==> src/rtl/div_sequencer.sv <==
`default_nettype none
// ============================================================================
//  Module   : div_sequencer
//  Purpose  : Front-end for the shared multi-cycle divider. Resolves the
//             RISC-V divide-by-zero and signed-overflow cases locally, reuses
//             the previous divider result via a one-entry operand cache, and
//             otherwise runs the divider under a watchdog. One response with
//             the destination tag is produced per accepted request.
//  Revision : 1.0  initial release
// ============================================================================
module div_sequencer #(
  parameter int XLEN    = 32,
  parameter int TAG_W   = 5,
  parameter int MAX_LAT = 64   // must be >= 2 and exceed divider latency
) (
  input  logic             clock,
  input  logic             reset,
  // request side
  input  logic             req_valid,
  output logic             req_ready,
  input  logic [1:0]       req_op,
  input  logic [XLEN-1:0]  req_a,
  input  logic [XLEN-1:0]  req_b,
  input  logic [TAG_W-1:0] req_tag,
  input  logic             flush,
  // response side
  output logic             resp_valid,
  input  logic             resp_ready,
  output logic [XLEN-1:0]  resp_data,
  output logic [TAG_W-1:0] resp_tag,
  output logic             resp_error,
  // divider side
  output logic [XLEN-1:0]  div_a,
  output logic [XLEN-1:0]  div_b,
  output logic             div_signed_a,
  output logic             div_signed_b,
  output logic             div_enable,
  input  logic [XLEN-1:0]  div_quotient,
  input  logic [XLEN-1:0]  div_remainder,
  input  logic             div_data_valid
);

  localparam int              CNT_W   = $clog2(MAX_LAT);
  localparam logic [XLEN-1:0] INT_MIN = {1'b1, {(XLEN-1){1'b0}}};

  typedef enum logic [1:0] {
    IDLE = 2'd0,
    BUSY = 2'd1,
    RESP = 2'd2
  } state_t;

  state_t state, state_next;

  // request bookkeeping
  logic             sel_rem;
  logic [CNT_W-1:0] wd_cnt;

  // one-entry operand cache
  logic             cache_valid;
  logic [XLEN-1:0]  cache_a;
  logic [XLEN-1:0]  cache_b;
  logic             cache_signed;
  logic [XLEN-1:0]  cache_q;
  logic [XLEN-1:0]  cache_r;

  // request decode
  logic             accept;
  logic             req_signed;
  logic             is_div0;
  logic             is_ovf;
  logic             cache_hit;
  logic             fast_path;
  logic [XLEN-1:0]  fast_q;
  logic [XLEN-1:0]  fast_r;
  logic [XLEN-1:0]  fast_result;
  logic             wd_expired;

  assign req_ready   = (state == IDLE) && !flush && !reset;
  assign accept      = req_valid && req_ready;
  assign req_signed  = ~req_op[0];
  assign is_div0     = (req_b == '0);
  assign is_ovf      = req_signed && (req_a == INT_MIN) && (req_b == '1);
  assign cache_hit   = cache_valid && (cache_a == req_a) && (cache_b == req_b)
                       && (cache_signed == req_signed);
  assign fast_path   = is_div0 || is_ovf || cache_hit;
  // Priority: divide-by-zero, then overflow, then cached result.
  assign fast_q      = is_div0 ? '1 : (is_ovf ? INT_MIN : cache_q);
  assign fast_r      = is_div0 ? req_a : (is_ovf ? '0 : cache_r);
  assign fast_result = req_op[1] ? fast_r : fast_q;
  assign wd_expired  = (wd_cnt == CNT_W'(MAX_LAT - 1));

  // State register.
  always_ff @(posedge clock) begin
    if (reset) begin
      state <= IDLE;
    end else begin
      state <= state_next;
    end
  end

  // Next-state logic; flush always returns to IDLE and wins over completion.
  always_comb begin
    state_next = state;
    case (state)
      IDLE: begin
        if (accept) begin
          state_next = fast_path ? RESP : BUSY;
        end
      end
      BUSY: begin
        if (flush) begin
          state_next = IDLE;
        end else if (div_data_valid || wd_expired) begin
          state_next = RESP;
        end
      end
      RESP: begin
        if (flush || resp_ready) begin
          state_next = IDLE;
        end
      end
      default: state_next = IDLE;
    endcase
  end

  // Datapath: divider drive, watchdog, cache and response registers.
  always_ff @(posedge clock) begin
    if (reset) begin
      sel_rem      <= 1'b0;
      wd_cnt       <= '0;
      cache_valid  <= 1'b0;
      cache_a      <= '0;
      cache_b      <= '0;
      cache_signed <= 1'b0;
      cache_q      <= '0;
      cache_r      <= '0;
      resp_valid   <= 1'b0;
      resp_data    <= '0;
      resp_tag     <= '0;
      resp_error   <= 1'b0;
      div_enable   <= 1'b0;
      div_a        <= '0;
      div_b        <= '0;
      div_signed_a <= 1'b0;
      div_signed_b <= 1'b0;
    end else begin
      case (state)
        IDLE: begin
          if (accept) begin
            resp_tag <= req_tag;
            sel_rem  <= req_op[1];
            if (fast_path) begin
              // Corner cases and hits never touch the divider or cache.
              resp_data  <= fast_result;
              resp_error <= 1'b0;
              resp_valid <= 1'b1;
            end else begin
              div_a        <= req_a;
              div_b        <= req_b;
              div_signed_a <= req_signed;
              div_signed_b <= req_signed;
              div_enable   <= 1'b1;
              wd_cnt       <= '0;
            end
          end
        end
        BUSY: begin
          if (flush) begin
            div_enable  <= 1'b0;
            cache_valid <= 1'b0;
          end else if (div_data_valid) begin
            cache_valid  <= 1'b1;
            cache_a      <= div_a;
            cache_b      <= div_b;
            cache_signed <= div_signed_a;
            cache_q      <= div_quotient;
            cache_r      <= div_remainder;
            resp_data    <= sel_rem ? div_remainder : div_quotient;
            resp_error   <= 1'b0;
            resp_valid   <= 1'b1;
            div_enable   <= 1'b0;
          end else if (wd_expired) begin
            // Divider hung: report an error and distrust the cache.
            cache_valid <= 1'b0;
            resp_data   <= '0;
            resp_error  <= 1'b1;
            resp_valid  <= 1'b1;
            div_enable  <= 1'b0;
          end else begin
            wd_cnt <= wd_cnt + 1'b1;
          end
        end
        RESP: begin
          if (flush || resp_ready) begin
            resp_valid <= 1'b0;
          end
        end
        default: begin
          resp_valid <= 1'b0;
          div_enable <= 1'b0;
        end
      endcase
    end
  end

endmodule
`default_nettype wire

==> config.mk <==
export PLATFORM = ihp-sg13g2
export DESIGN_NAME = div_sequencer
export DESIGN_NICKNAME = d
export VERILOG_FILES = /design/src/rtl/div_sequencer.sv
export SDC_FILE = /design/constraint.sdc
export NUM_CORES = 1
export LEC_CHECK = 0
export ABC_AREA = 1
export BUFFER_PORTS_ARGS = -buffer_cell sg13g2_buf_2
export CAP_MARGIN = 20
export CORE_ASPECT_RATIO = 0.6
export CORE_MARGIN = 20
export CORE_UTILIZATION = 35
export DETAILED_ROUTE_END_ITERATION = 7
export HOLD_SLACK_MARGIN = 0.08
export MAX_ROUTING_LAYER = Metal4
export PLACE_DENSITY = 0.64
export SYNTH_ARGS = -nofsm -noshare
export SYNTH_HDL_FRONTEND = slang
export SYNTH_SLANG_ARGS = --single-unit
==> constraint.sdc <==
create_clock -name clock -period 2.07 [get_ports clock]
set_input_delay 0.414 -clock clock [delete_from_list [all_inputs] [get_ports clock]]
set_output_delay 0.414 -clock clock [all_outputs]
set_load 0.02 [all_outputs]
==> ihp-sg13g2_excerpts/config.mk <==
# From ihp-sg13g2/config.mk (excerpt)
# A value set with ?= is a default, which the design's own settings replace.
export DONT_USE_CELLS += \
sg13g2_lgcp_1 \
sg13g2_sighold \
sg13g2_slgcp_1 \
sg13g2_dfrbp_2
export IO_PLACER_V ?= Metal2
export IO_PLACER_H ?= Metal3
export MIN_ROUTING_LAYER    ?= Metal2
export MAX_ROUTING_LAYER    ?= Metal5
==> ihp-sg13g2_excerpts/tech.lef <==
# From ihp-sg13g2/lef/sg13g2_tech.lef (excerpt)
LAYER Metal2
  TYPE ROUTING ;
  DIRECTION VERTICAL ;
  PITCH 0.48 ;
  WIDTH 0.20 ;
END Metal2
LAYER Metal3
  TYPE ROUTING ;
  DIRECTION HORIZONTAL ;
  PITCH 0.42 ;
  WIDTH 0.20 ;
END Metal3
LAYER Metal4
  TYPE ROUTING ;
  DIRECTION VERTICAL ;
  PITCH 0.48 ;
  WIDTH 0.20 ;
END Metal4
LAYER Metal5
  TYPE ROUTING ;
  DIRECTION HORIZONTAL ;
  PITCH 0.42 ;
  WIDTH 0.20 ;
END Metal5
# From ihp-sg13g2/lef/sg13g2_stdcell.lef (excerpt)
SITE CoreSite
  CLASS CORE ;
  SIZE 0.48 BY 3.78 ;
END CoreSite
==> ihp-sg13g2_excerpts/setRC.tcl <==
# From ihp-sg13g2/setRC.tcl (excerpt)
# kohm/um and pF/um, for estimates until the routed wires are extracted.
set_layer_rc -layer Metal2 -resistance 2.53519E-03 -capacitance 1.69121E-04
set_layer_rc -layer Metal3 -resistance 1.54329E-03 -capacitance 1.82832E-04
set_layer_rc -layer Metal4 -resistance 6.31424E-04 -capacitance 1.66454E-04
set_layer_rc -layer Metal5 -resistance 6.84051E-04 -capacitance 8.57431E-05
set_wire_rc -signal -resistance 2.07259E-03 -capacitance 1.73072E-04
set_wire_rc -clock -resistance 2.48603E-03 -capacitance 1.44812E-04
==> ihp-sg13g2_excerpts/cells.lib <==
/* An excerpt, not the whole library; the values are those that the flow read. It holds, for a
   selection of cell families, the type with the most instances after synthesis of run 1. It also
   covers part of the worst setup path after layout of run 1. Some of that path's arcs have their
   delay table, with only the index points near the path's slews and loads. Where several tables fit
   an arc's edges, the slowest sets its delay; tables that set no delay on this path are left out.
   The other tables are samples, cut to their first index points. Everything else is left out. */
/* ihp-sg13g2/lib/sg13g2_stdcell_typ_1p20V_25C.lib */
library (sg13g2_stdcell_typ_1p20V_25C) {
  delay_model : table_lookup;
  capacitive_load_unit (1,pf);
  leakage_power_unit : "1pW";
  time_unit : "1ns";
  voltage_unit : "1V";
  input_threshold_pct_fall : 50;
  input_threshold_pct_rise : 50;
  nom_temperature : 25;
  nom_voltage : 1.2;
  output_threshold_pct_fall : 50;
  output_threshold_pct_rise : 50;
  slew_lower_threshold_pct_fall : 20;
  slew_lower_threshold_pct_rise : 20;
  slew_upper_threshold_pct_fall : 80;
  slew_upper_threshold_pct_rise : 80;
  operating_conditions (sg13g2_stdcell_typ_1p20V_25C) {
    process : 1;
    temperature : 25;
    voltage : 1.2;
  }
  power_lut_template (POWER_7x7ds1) {
    variable_1 : input_transition_time;
    variable_2 : total_output_net_capacitance;
  }
  lu_table_template (TIMING_DELAY_7x7ds1) {
    variable_1 : input_net_transition;
    variable_2 : total_output_net_capacitance;
  }
  power_lut_template (passive_POWER_7x1ds1) {
    variable_1 : input_transition_time;
  }
  cell (sg13g2_a21oi_1) {
    area : 9.072;
    cell_leakage_power : 114.477;
    pin (Y) {
      direction : "output";
      function : "!((A1*A2)+B1)";
      max_capacitance : 0.3;
      timing () {
        related_pin : "B1";
        timing_sense : negative_unate;
        timing_type : combinational;
        when : "(A1 * !A2)";
        cell_rise (TIMING_DELAY_7x7ds1) {
          index_1 ("0.0186, 0.0966");
          index_2 ("0.001, 0.0234");
          values ( \
            "0.0442518, 0.177882", \
            "0.0714742, 0.213119" \
          );
        }
      }
      internal_power () {
        related_pin : "B1";
        rise_power (POWER_7x7ds1) {
          index_1 ("0.0186, 0.0966, 0.174");
          index_2 ("0.001, 0.0234");
          values ( \
            "0.00220478, 0.00264468", \
            "0.00214634, 0.00240001", \
            "0.00229774, 0.00232475" \
          );
        }
      }
    }
    pin (A1) {
      direction : "input";
      capacitance : 0.00301392;
    }
    pin (A2) {
      direction : "input";
      capacitance : 0.00304949;
    }
    pin (B1) {
      direction : "input";
      capacitance : 0.00287829;
    }
  }
  cell (sg13g2_buf_1) {
    area : 7.2576;
    pin (X) {
      direction : "output";
      function : "A";
      max_capacitance : 0.3;
      timing () {
        related_pin : "A";
        timing_sense : positive_unate;
        timing_type : combinational;
        cell_fall (TIMING_DELAY_7x7ds1) {
          index_1 ("0.174, 0.3294");
          index_2 ("0.001, 0.0234, 0.039");
          values ( \
            "0.105421, 0.163464, 0.198522", \
            "0.132725, 0.194589, 0.229552" \
          );
        }
      }
    }
    pin (A) {
      direction : "input";
      capacitance : 0.00226339;
    }
  }
  cell (sg13g2_buf_8) {
    area : 23.5872;
    pin (X) {
      direction : "output";
      function : "A";
      max_capacitance : 2.4;
      timing () {
        related_pin : "A";
        timing_sense : positive_unate;
        timing_type : combinational;
        cell_rise (TIMING_DELAY_7x7ds1) {
          index_1 ("0.0186, 0.0966, 0.174, 0.3294");
          index_2 ("0.001, 0.1872");
          values ( \
            "0.0558704, 0.128711", \
            "0.0936785, 0.167695", \
            "0.118276, 0.194256", \
            "0.153844, 0.234287" \
          );
        }
      }
    }
    pin (A) {
      direction : "input";
      capacitance : 0.00856578;
    }
  }
  cell (sg13g2_dfrbpq_1) {
    area : 48.9888;
    cell_leakage_power : 510.516;
    pin (Q) {
      direction : "output";
      function : "IQ";
      max_capacitance : 0.3;
    }
    pin (CLK) {
      direction : "input";
      capacitance : 0.00276968;
      internal_power () {
        rise_power (passive_POWER_7x1ds1) {
          index_1 ("0.0186, 0.0966, 0.174");
          values ( \
            "0.0110468, 0.0106605, 0.0106869" \
          );
        }
      }
    }
    pin (D) {
      direction : "input";
      capacitance : 0.00141962;
    }
    pin (RESET_B) {
      direction : "input";
      capacitance : 0.00508666;
    }
    ff (IQ,IQN) {
      clear : "RESET_B'";
      clocked_on : "CLK";
      next_state : "D";
    }
  }
  cell (sg13g2_inv_1) {
    area : 5.4432;
    cell_leakage_power : 63.0032;
    pin (Y) {
      direction : "output";
      function : "!(A)";
      max_capacitance : 0.3;
    }
    pin (A) {
      direction : "input";
      capacitance : 0.00286745;
    }
  }
  cell (sg13g2_nand2_1) {
    area : 7.2576;
    cell_leakage_power : 81.2456;
    pin (Y) {
      direction : "output";
      function : "!(A*B)";
      max_capacitance : 0.3;
    }
    pin (A) {
      direction : "input";
      capacitance : 0.00288593;
    }
    pin (B) {
      direction : "input";
      capacitance : 0.00297812;
    }
  }
  cell (sg13g2_nand3_1) {
    area : 9.072;
    pin (Y) {
      direction : "output";
      function : "!(A*B*C)";
      max_capacitance : 0.3;
      timing () {
        related_pin : "A";
        timing_sense : negative_unate;
        timing_type : combinational;
        cell_rise (TIMING_DELAY_7x7ds1) {
          index_1 ("0.0186, 0.0966");
          index_2 ("0.001, 0.0234");
          values ( \
            "0.0256186, 0.0893872", \
            "0.0492942, 0.132368" \
          );
        }
        cell_fall (TIMING_DELAY_7x7ds1) {
          index_1 ("0.174, 0.3294, 0.6408");
          index_2 ("0.001, 0.0234");
          values ( \
            "0.0856332, 0.252329", \
            "0.108146, 0.311207", \
            "0.140848, 0.401689" \
          );
        }
      }
    }
    pin (A) {
      direction : "input";
      capacitance : 0.00287977;
    }
    pin (B) {
      direction : "input";
      capacitance : 0.00300949;
    }
    pin (C) {
      direction : "input";
      capacitance : 0.00297917;
    }
  }
  cell (sg13g2_nor2b_1) {
    area : 9.072;
    pin (Y) {
      direction : "output";
      function : "!(A+!B_N)";
      max_capacitance : 0.3;
      timing () {
        related_pin : "A";
        timing_sense : negative_unate;
        timing_type : combinational;
        cell_rise (TIMING_DELAY_7x7ds1) {
          index_1 ("0.0966, 0.174, 0.3294");
          index_2 ("0.001, 0.0234");
          values ( \
            "0.0582541, 0.20336", \
            "0.0706163, 0.236802", \
            "0.0874777, 0.29499" \
          );
        }
      }
    }
    pin (A) {
      direction : "input";
      capacitance : 0.00292348;
    }
    pin (B_N) {
      direction : "input";
      capacitance : 0.00226593;
    }
  }
  cell (sg13g2_o21ai_1) {
    area : 9.072;
    cell_leakage_power : 126.64;
    pin (Y) {
      direction : "output";
      function : "!((A1+A2)*B1)";
      max_capacitance : 0.3;
      timing () {
        related_pin : "A2";
        timing_sense : negative_unate;
        timing_type : combinational;
        cell_fall (TIMING_DELAY_7x7ds1) {
          index_1 ("0.0186, 0.0966");
          index_2 ("0.001, 0.0234, 0.039");
          values ( \
            "0.0393224, 0.133673, 0.19786", \
            "0.0625656, 0.168741, 0.233757" \
          );
        }
      }
    }
    pin (A1) {
      direction : "input";
      capacitance : 0.00337155;
    }
    pin (A2) {
      direction : "input";
      capacitance : 0.0033406;
    }
    pin (B1) {
      direction : "input";
      capacitance : 0.00320963;
    }
  }
}
### Cells and area after synthesis of run 1, for the excerpt's cell types

Cells by type
* a21oi_1: number 339, total area 3075.4 um2
* dfrbpq_1: number 244, total area 11953.3 um2
* inv_1: number 237, total area 1290.0 um2
* nand2_1: number 230, total area 1669.2 um2
* o21ai_1: number 207, total area 1877.9 um2
* buf_1: number 83, total area 602.4 um2
* nand3_1: number 32, total area 290.3 um2
* nor2b_1: number 10, total area 90.7 um2
* buf_8: number 6, total area 141.5 um2
* other types (20): number 394, total area 4084.2 um2
* total: number 1782, total area 25075.0 um2

### Cell delays on the worst setup path of the routed design of run 1

With extracted wires. A load is pins plus wire; the timer also models wire resistance, so a delay can differ from the table's value at that load.

* path kind: input to register
* input arrival: 0.4140 ns

Arc by arc
* buf_2: pins A -> X, edge in and out fall -> fall, wire delay to the input 0.0000 ns, input transition 0.0001 ns, output load 0.0435 pF, cell delay 0.1083 ns
* nor2b_1: pins B_N -> Y, edge in and out fall -> fall, wire delay to the input 0.0015 ns, input transition 0.0789 ns, output load 0.0074 pF, cell delay 0.1004 ns
* nor2_1: pins B -> Y, edge in and out fall -> rise, wire delay to the input 0.0001 ns, input transition 0.0369 ns, output load 0.0211 pF, cell delay 0.1618 ns
* nand3_1: pins A -> Y, edge in and out rise -> fall, wire delay to the input 0.0006 ns, input transition 0.1874 ns, output load 0.0103 pF, cell delay 0.1580 ns
* nor2b_1: pins A -> Y, edge in and out fall -> rise, wire delay to the input 0.0002 ns, input transition 0.1282 ns, output load 0.0082 pF, cell delay 0.1130 ns
* nand2_1: pins A -> Y, edge in and out rise -> fall, wire delay to the input 0.0001 ns, input transition 0.0993 ns, output load 0.0063 pF, cell delay 0.0802 ns
* nor3_2: pins A -> Y, edge in and out fall -> rise, wire delay to the input 0.0000 ns, input transition 0.0607 ns, output load 0.0042 pF, cell delay 0.0977 ns
* nand2_1: pins A -> Y, edge in and out rise -> fall, wire delay to the input 0.0000 ns, input transition 0.0688 ns, output load 0.0300 pF, cell delay 0.1774 ns
* buf_1: pins A -> X, edge in and out fall -> fall, wire delay to the input 0.0012 ns, input transition 0.1783 ns, output load 0.0074 pF, cell delay 0.1226 ns
* nand3_1: pins A -> Y, edge in and out fall -> rise, wire delay to the input 0.0000 ns, input transition 0.0366 ns, output load 0.0189 pF, cell delay 0.0854 ns
* buf_2: pins A -> X, edge in and out rise -> rise, wire delay to the input 0.0003 ns, input transition 0.1000 ns, output load 0.0794 pF, cell delay 0.2102 ns
* buf_8: pins A -> X, edge in and out rise -> rise, wire delay to the input 0.0032 ns, input transition 0.1672 ns, output load 0.0473 pF, cell delay 0.1343 ns
* o21ai_1: pins A2 -> Y, edge in and out rise -> fall, wire delay to the input 0.0016 ns, input transition 0.0416 ns, output load 0.0108 pF, cell delay 0.0887 ns
* a21oi_1: pins B1 -> Y, edge in and out fall -> rise, wire delay to the input 0.0002 ns, input transition 0.0938 ns, output load 0.0031 pF, cell delay 0.0839 ns

* arrival time: 2.1451 ns
* data required time: 2.2038 ns
* setup slack: 0.0586 ns

==> flow_summary.ini, run 1 <==
[status]
status = finished clean

[timing]
tns_ns = 0
max_freq_mhz = 497
min_period_ns = 2.01
drv_slew = 0
rsz0062_at_grt = no
setup_viol = 0
worstMarginPinSlew_ns = 0.396
post-route-worst-setup-slack_ns = 0.0586
skew_ns = 0.00967
fanout_violations = 0
finalHoldViolations = 0
slew_headroom_pct = 84.2
timing.final.crit_share_pct = 97.2
whs_ns = 0.287

[floorplanning]
top_level_ports = 248
fp.dieH_microns = 247
num_rows = 54
die_area_sq_mm = 0.0954
die_x_microns = 386
start_util_pct = 35.6
tapCellCount = 0
core_area_sq_mm = 0.0704

[route]
wl_metal3_mm = 30.1
drt-initial-drc-count = 743
wl_metal2_mm = 34.3
firstDrtPassIters = 5
viasPerCell = 5.36
ant_nets = 0
wl_per_cell_microns = 27.2
vias = 13000
dr_wl_metal4_mm = 1.76
drc_errors = 0
drt_wl_total_mm = 66.1

[placement]
post-place-cells = 2392
place_congestion = 0.634
place_hpwl_mm = 55.1
dpl_cell_area_sq_mm = 0.0302
pre_cts_ws_ns = -0.178
numPortBuffers = 247

[min_path]
holdPathEnd = cache_r[2]$_SDFFE_PP0P_
min_path_cells = 2
hold_class = reg2reg
hold_start = cache_r[2]$_SDFFE_PP0P_

[critical_path]
reg2reg_depth = 14
cp.arrival_ns = 2.15
cp_max_fo = 8
required_ns = 2.20
r2r_end = div_b[25]$_SDFFE_PP0P_
critPathLaunchType = input pin
reg2reg_slack_ns = 0.15
end_kind = flop
worstSetupPathType = in2reg
reg2reg_from = cache_a[19]$_SDFFE_PP0P_

[clock_network]
ctsResizeCount = 0
cts.sinks = 244
h-tree-depth = 3
insertion_delay_ns = 0.27
cts_tree = built
root_buffer = buf_16
post-cts-setup-buffers = 0
cts_hold_buf = 0
cts.clk_slew.worst_paths_ns = 0.02
cts_buffers = 40
clock_path_buffers = 3

[pwr]
power_frac_comb_pct = 7.0
power_frac_clock_pct = 37.2
p_per_area_mw_per_mm2 = 369
p_int_mw = 9.74
pwr-share-seq_pct = 55.8
peakVddDrop_mv = 7.01
power_leakage_nw = 2560
power.switching_mw = 2.10
power_switching_share_pct = 17.8

[global_routing]
grt_pass1_vias = 13600
grt_pass1_wl_mm = 98.1
track_usage_pct = 12.3
grt-ovfl-total = 0
grt_max_degree = 9
antenna_found_initial = 0

[synthesis]
ys_warn_count = 1
synth_comb_area_leader = simple AND/OR/NAND/NOR gates
synth_flop_cell = dfrbpq_1
synthDistinctLibCells = 29
synthMuxAreaShare_pct = 0
yosysTopAreaCellShare_pct = 47.7
ys_seq_elements = 244
yosysSeqAreaShare_pct = 47.7
yosys-top-cells-area = dfrbpq_1 (48%), a21oi_1 (12%), o21ai_1 (7.5%)
synth-compound-area-share_pct = 19.8
syn_area_per_cell_sq_um = 14.1
synth_cells = 1782
syn_area_sq_mm = 0.0251
synthSimpleGateAreaFrac_pct = 20.0
synth_xor_area_share_pct = 2.14
synth_top_area_cell = dfrbpq_1

[finish]
fin_area_sq_mm = 0.0321
layout.nets = 2575
final_cells = 2434
multiInputGateArea_sq_mm = 0.0105
area_delta_synth_final_pct = 27.9
layout_common_cells = a21oi_1 (339), buf_2 (274), dfrbpq_1 (244), tiehi (244), inv_1 (237)
seq_area_sq_mm = 0.0120
fill_cells = 4354
final_common_cell = a21oi_1
final_layout_size_suffix_gt1_share_pct = 19.3
antenna_cells = 0

[flow_run]
drv_cap = 0
[cell type report]
class	instances	area share (%)
tie	244	5.52
multi-input combinational	1163	32.8
timing repair buffer	489	14.2
clock inverter	1	0.0340
inverter	252	4.36
clock buffer	41	5.80
sequential	244	37.3
[routing by layer]
layer	share of wire [%]	vias up	GRT usage (%)
Metal2	52	5788	21.4
Metal4	2.7	0	0.00886
Metal3	46	267	14.9
Metal1	-	6984	-
Metal5	0	-	-
[cells in the mapped netlist (all sizes together) (4+ instances only)]
master	number
a21oi	339
buf	122
dfrbpq	244
inv	252
nand2	290
nand2b	37
nand3	32
nand3b	32
nand4	6
nor2	121
nor2b	40
nor3	15
nor4	4
o21ai	207
xnor2	20
xor2	17
[flip-flops by register name, summed over array words and instances, names as in the netlist, 2 cells and up]
| signal | cells |
|---|---|
| state | 2 |
| cache_a | 32 |
| wd_cnt | 6 |
| resp_tag | 5 |
| cache_b | 32 |
| resp_data | 32 |
| div_a | 32 |
| div_b | 32 |
| cache_q | 32 |
| cache_r | 32 |
[worst max-delay path by stage]
stage	from	endpoint	slack (ns)	cells after the start
4_1_cts	req_a[31]	div_b[25]$_SDFFE_PP0P_	0.12	14
2_1_floorplan	reset	resp_data[0]$_SDFFE_PP0P_	0.44	14
3_5_place_dp	req_a[31]	div_b[25]$_SDFFE_PP0P_	-0.18	14
6_report	req_a[31]	div_b[25]$_SDFFE_PP0P_	0.06	14
3_3_place_gp	req_a[31]	div_b[25]$_SDFFE_PP0P_	-0.17	14
5_1_grt	req_a[31]	div_b[25]$_SDFFE_PP0P_	0.0003	14
[per-stage QoR]
step | utilization [%] | total power [mW]
after floorplan | - | 7.06
after global placement | 42.9 | 7.46
after detailed placement | 42.9 | 7.47
after CTS | 45.5 | 11.9
after global routing | 45.5 | 12.2
final | 45.5 | 11.8
[critical path, cell delays in order]
cell	delay [ns]
buf_2	0.11
nor2b_1	0.10
nor2_1	0.16
nand3_1	0.16
nor2b_1	0.11
nand2_1	0.08
nor3_2	0.10
nand2_1	0.18
buf_1	0.12
nand3_1	0.09
buf_2	0.21
buf_8	0.13
o21ai_1	0.09
a21oi_1	0.08
[logic make-up after synthesis]
logic type,Yosys count
AND/OR/NAND/NOR,579
AO/OA/AOI/OAI,547
buffers and inverters,374
flip-flops,244
XOR/XNOR,37
other,1
[power by group through the flow]
stage	Combinational [mW]	Sequential [mW]	Clock (mW)
6_report	0.830	6.60	4.41
3_3_place_gp	0.814	6.65	0
2_1_floorplan	0.386	6.68	0
5_1_grt	0.921	6.61	4.64
4_1_cts	0.825	6.60	4.47
3_5_place_dp	0.821	6.65	0
Power figures use the tool's default switching activity.
==> run 2: changes to the inputs <==
--- a/config.mk
+++ b/config.mk
@@ -8,13 +8,14 @@
 export ABC_AREA = 1
 export BUFFER_PORTS_ARGS = -buffer_cell sg13g2_buf_2
 export CAP_MARGIN = 20
-export CORE_ASPECT_RATIO = 0.6
+export CORE_ASPECT_RATIO = 1.1
 export CORE_MARGIN = 20
 export CORE_UTILIZATION = 35
 export DETAILED_ROUTE_END_ITERATION = 7
 export HOLD_SLACK_MARGIN = 0.08
 export MAX_ROUTING_LAYER = Metal4
 export PLACE_DENSITY = 0.64
+export SETUP_SLACK_MARGIN = 0.2
 export SYNTH_ARGS = -nofsm -noshare
 export SYNTH_HDL_FRONTEND = slang
 export SYNTH_SLANG_ARGS = --single-unit
==> run 2 against run 1 <==
- clock skew fell by 0.0014 ns
- final cell count fell by 0.66%
- fmax rose by 9.7%
- critical endpoint is now resp_data[2]$_SDFFE_PP0P_
- sequential power barely moved
- sequential cell count did not move
==> flow_summary.ini, run 2 (synthesized netlist as in run 1, its figures left out) <==
[status]
status = finished clean

[timing]
max_freq_mhz = 545
setup_viol = 0
skew_ns = 0.00823
slew_headroom_pct = 83.3
drv_slew = 0
min_period_ns = 1.83
post-route-worst-setup-slack_ns = 0.236
finalHoldViolations = 0
timing.final.crit_share_pct = 88.6
rsz0062_at_grt = no
worstMarginPinSlew_ns = 0.420
fanout_violations = 0

[route]
drt_wl_total_mm = 66.4
wl_metal2_mm = 35.1
wl_metal3_mm = 28.7
highest_layer = Metal4
dr_wl_metal4_mm = 2.59
firstDrtPassIters = 5
viasPerCell = 5.45
ant_nets = 0
vias = 13200
wl_per_cell_microns = 27.4
drc_errors = 0
drt-initial-drc-count = 834

[critical_path]
r2r_end = div_b[12]$_SDFFE_PP0P_
crit_buf_inv = 6
critPathSlowestCell = nor3_1
end_kind = flop
reg2reg_depth = 15
reg2reg_from = cache_b[2]$_SDFFE_PP0P_
critPathLaunchType = input pin
reg2reg_slack_ns = 0.38
cpPeakStageDelay_ns = 0.21
worstSetupPathType = in2reg
crit_top_cell = buf_2
cp.arrival_ns = 2.02
cp_max_fo = 8
cp_top_family = simple AND/OR/NAND/NOR gates
required_ns = 2.25
crit_path_cell_trace = buf_2, inv_1, nor3_1, buf_2, nand2b_1, nor3_1, buf_2, nand3_1, buf_4, buf_1, a21oi_1, nand2_1, a21oi_1, nand2_1, nor2b_2

[clock_network]
cts_buffers = 40
cts_hold_buf = 0
clock_path_buffers = 3
h-tree-depth = 3
cts.clk_slew.worst_paths_ns = 0.03
root_buffer = buf_8
cts_tree = built
insertion_delay_ns = 0.30
cts.sinks = 244

[finish]
fill_cells = 4396
layout_common_cells = a21oi_1 (339), buf_2 (265), dfrbpq_1 (244), tiehi (244), inv_1 (237)
layout.nets = 2559
antenna_cells = 0
area_delta_synth_final_pct = 25.9
final_layout_size_suffix_gt1_share_pct = 18.8
final_common_cell = a21oi_1
final_util_pct = 44.9

[floorplanning]
core_area_sq_mm = 0.0703
num_rows = 73
die_x_microns = 295
tapCellCount = 0
die_area_sq_mm = 0.0947
top_level_ports = 248
start_util_pct = 35.7
fp.dieH_microns = 321

[pwr]
power.switching_mw = 2.03
p_int_mw = 9.40
power_frac_clock_pct = 35.1
p_per_area_mw_per_mm2 = 362
peakVddDrop_mv = 9.79
power_leakage_nw = 2560
pwr-share-seq_pct = 57.8
power_frac_comb_pct = 7.1
power_switching_share_pct = 17.7

[placement]
pre_cts_ws_ns = -0.0140
place_congestion = 0.718
place_hpwl_mm = 55.6
numPortBuffers = 247

[min_path]
holdPathEnd = resp_tag[0]$_SDFFE_PP0P_
hold_class = in2reg
hold_start = req_tag[0]
min_path_cells = 3

[flow_run]
drv_cap = 0

[global_routing]
track_usage_pct = 12.4
antenna_found_initial = 0
grt_pass1_vias = 13100
grt-ovfl-total = 0
grt_pass1_wl_mm = 97.0
grt_max_degree = 9
run 2: changes by cell type in the layout (fill, tap and decap cells not counted), moves of 2 or more:
cell / before / now
buf_1: 173 / 175
buf_16: 41 / 32
buf_2: 274 / 265
buf_4: 19 / 21
buf_8: 23 / 21
run 2: layout make-up:
class                      instances  area (sq um)  area share, %
clock inverter                     1          10.9         0.0345
sequential                       244         12000           37.8
tie                              244          1770           5.61
timing repair buffer             473          4260           13.5
inverter                         252          1400           4.44
multi-input combinational       1163         10500           33.3
clock buffer                      41          1660           5.27
run 2: worst max path at each step:
stage | from | end | slack (ns) | depth (start not counted)
after global routing | cache_b[2]$_SDFFE_PP0P_ | div_b[24]$_SDFFE_PP0P_ | 0.21 | 15
after global placement | req_b[10] | resp_data[22]$_SDFFE_PP0P_ | -0.008 | 16
after detailed placement | req_b[10] | resp_data[2]$_SDFFE_PP0P_ | -0.01 | 15
final | req_b[10] | resp_data[2]$_SDFFE_PP0P_ | 0.24 | 15
after CTS | cache_b[4]$_SDFFE_PP0P_ | div_a[6]$_SDFFE_PP0P_ | 0.27 | 14
after floorplan | reset | resp_data[0]$_SDFFE_PP0P_ | 0.44 | 14
run 2: layer usage:
| layer | vias to the layer above | track usage, % |
|---|---|---|
| Metal5 | - | - |
| Metal2 | 5912 | 23.1 |
| Metal1 | 6942 | - |
| Metal3 | 316 | 13.8 |
| Metal4 | 0 | 0 |
run 2: worst min-delay path, cell delays in order:
cell	delay, ns
buf_2	0.06
inv_1	0.03
a21oi_1	0.05
run 2: per-stage QoR:
| step | cells | setup TNS (ns) | hold WS [ns] | power [mW] | area [sq um] |
|---|---|---|---|---|---|
| 2_1_floorplan | 2025 | 0 | 0.266 | 7.06 | 26800 |
| 3_3_place_gp | 2375 | -0.00803 | 0.276 | 7.45 | 29900 |
| 3_5_place_dp | 2375 | -0.0304 | 0.279 | 7.46 | 29900 |
| 4_1_cts | 2417 | 0 | 0.242 | 11.5 | 31600 |
| 5_1_grt | 2418 | 0 | 0.228 | 11.7 | 31600 |
| 6_report | 2418 | 0 | 0.283 | 11.4 | 31600 |
run 2: power groups by stage:
stage / registers [mW] / logic, mW / clock network (mW)
floorplan: 6.68 / 0.386 / 0
global placement: 6.65 / 0.795 / 0
detailed placement: 6.65 / 0.804 / 0
CTS: 6.60 / 0.808 / 4.06
global route: 6.61 / 0.903 / 4.23
finish: 6.60 / 0.812 / 4.02
run 2: what timing repair did:
action	4_1_cts	5_1_grt
setup buffers	0	1
endpoints found under the setup margin	0	58
resized for setup	0	4
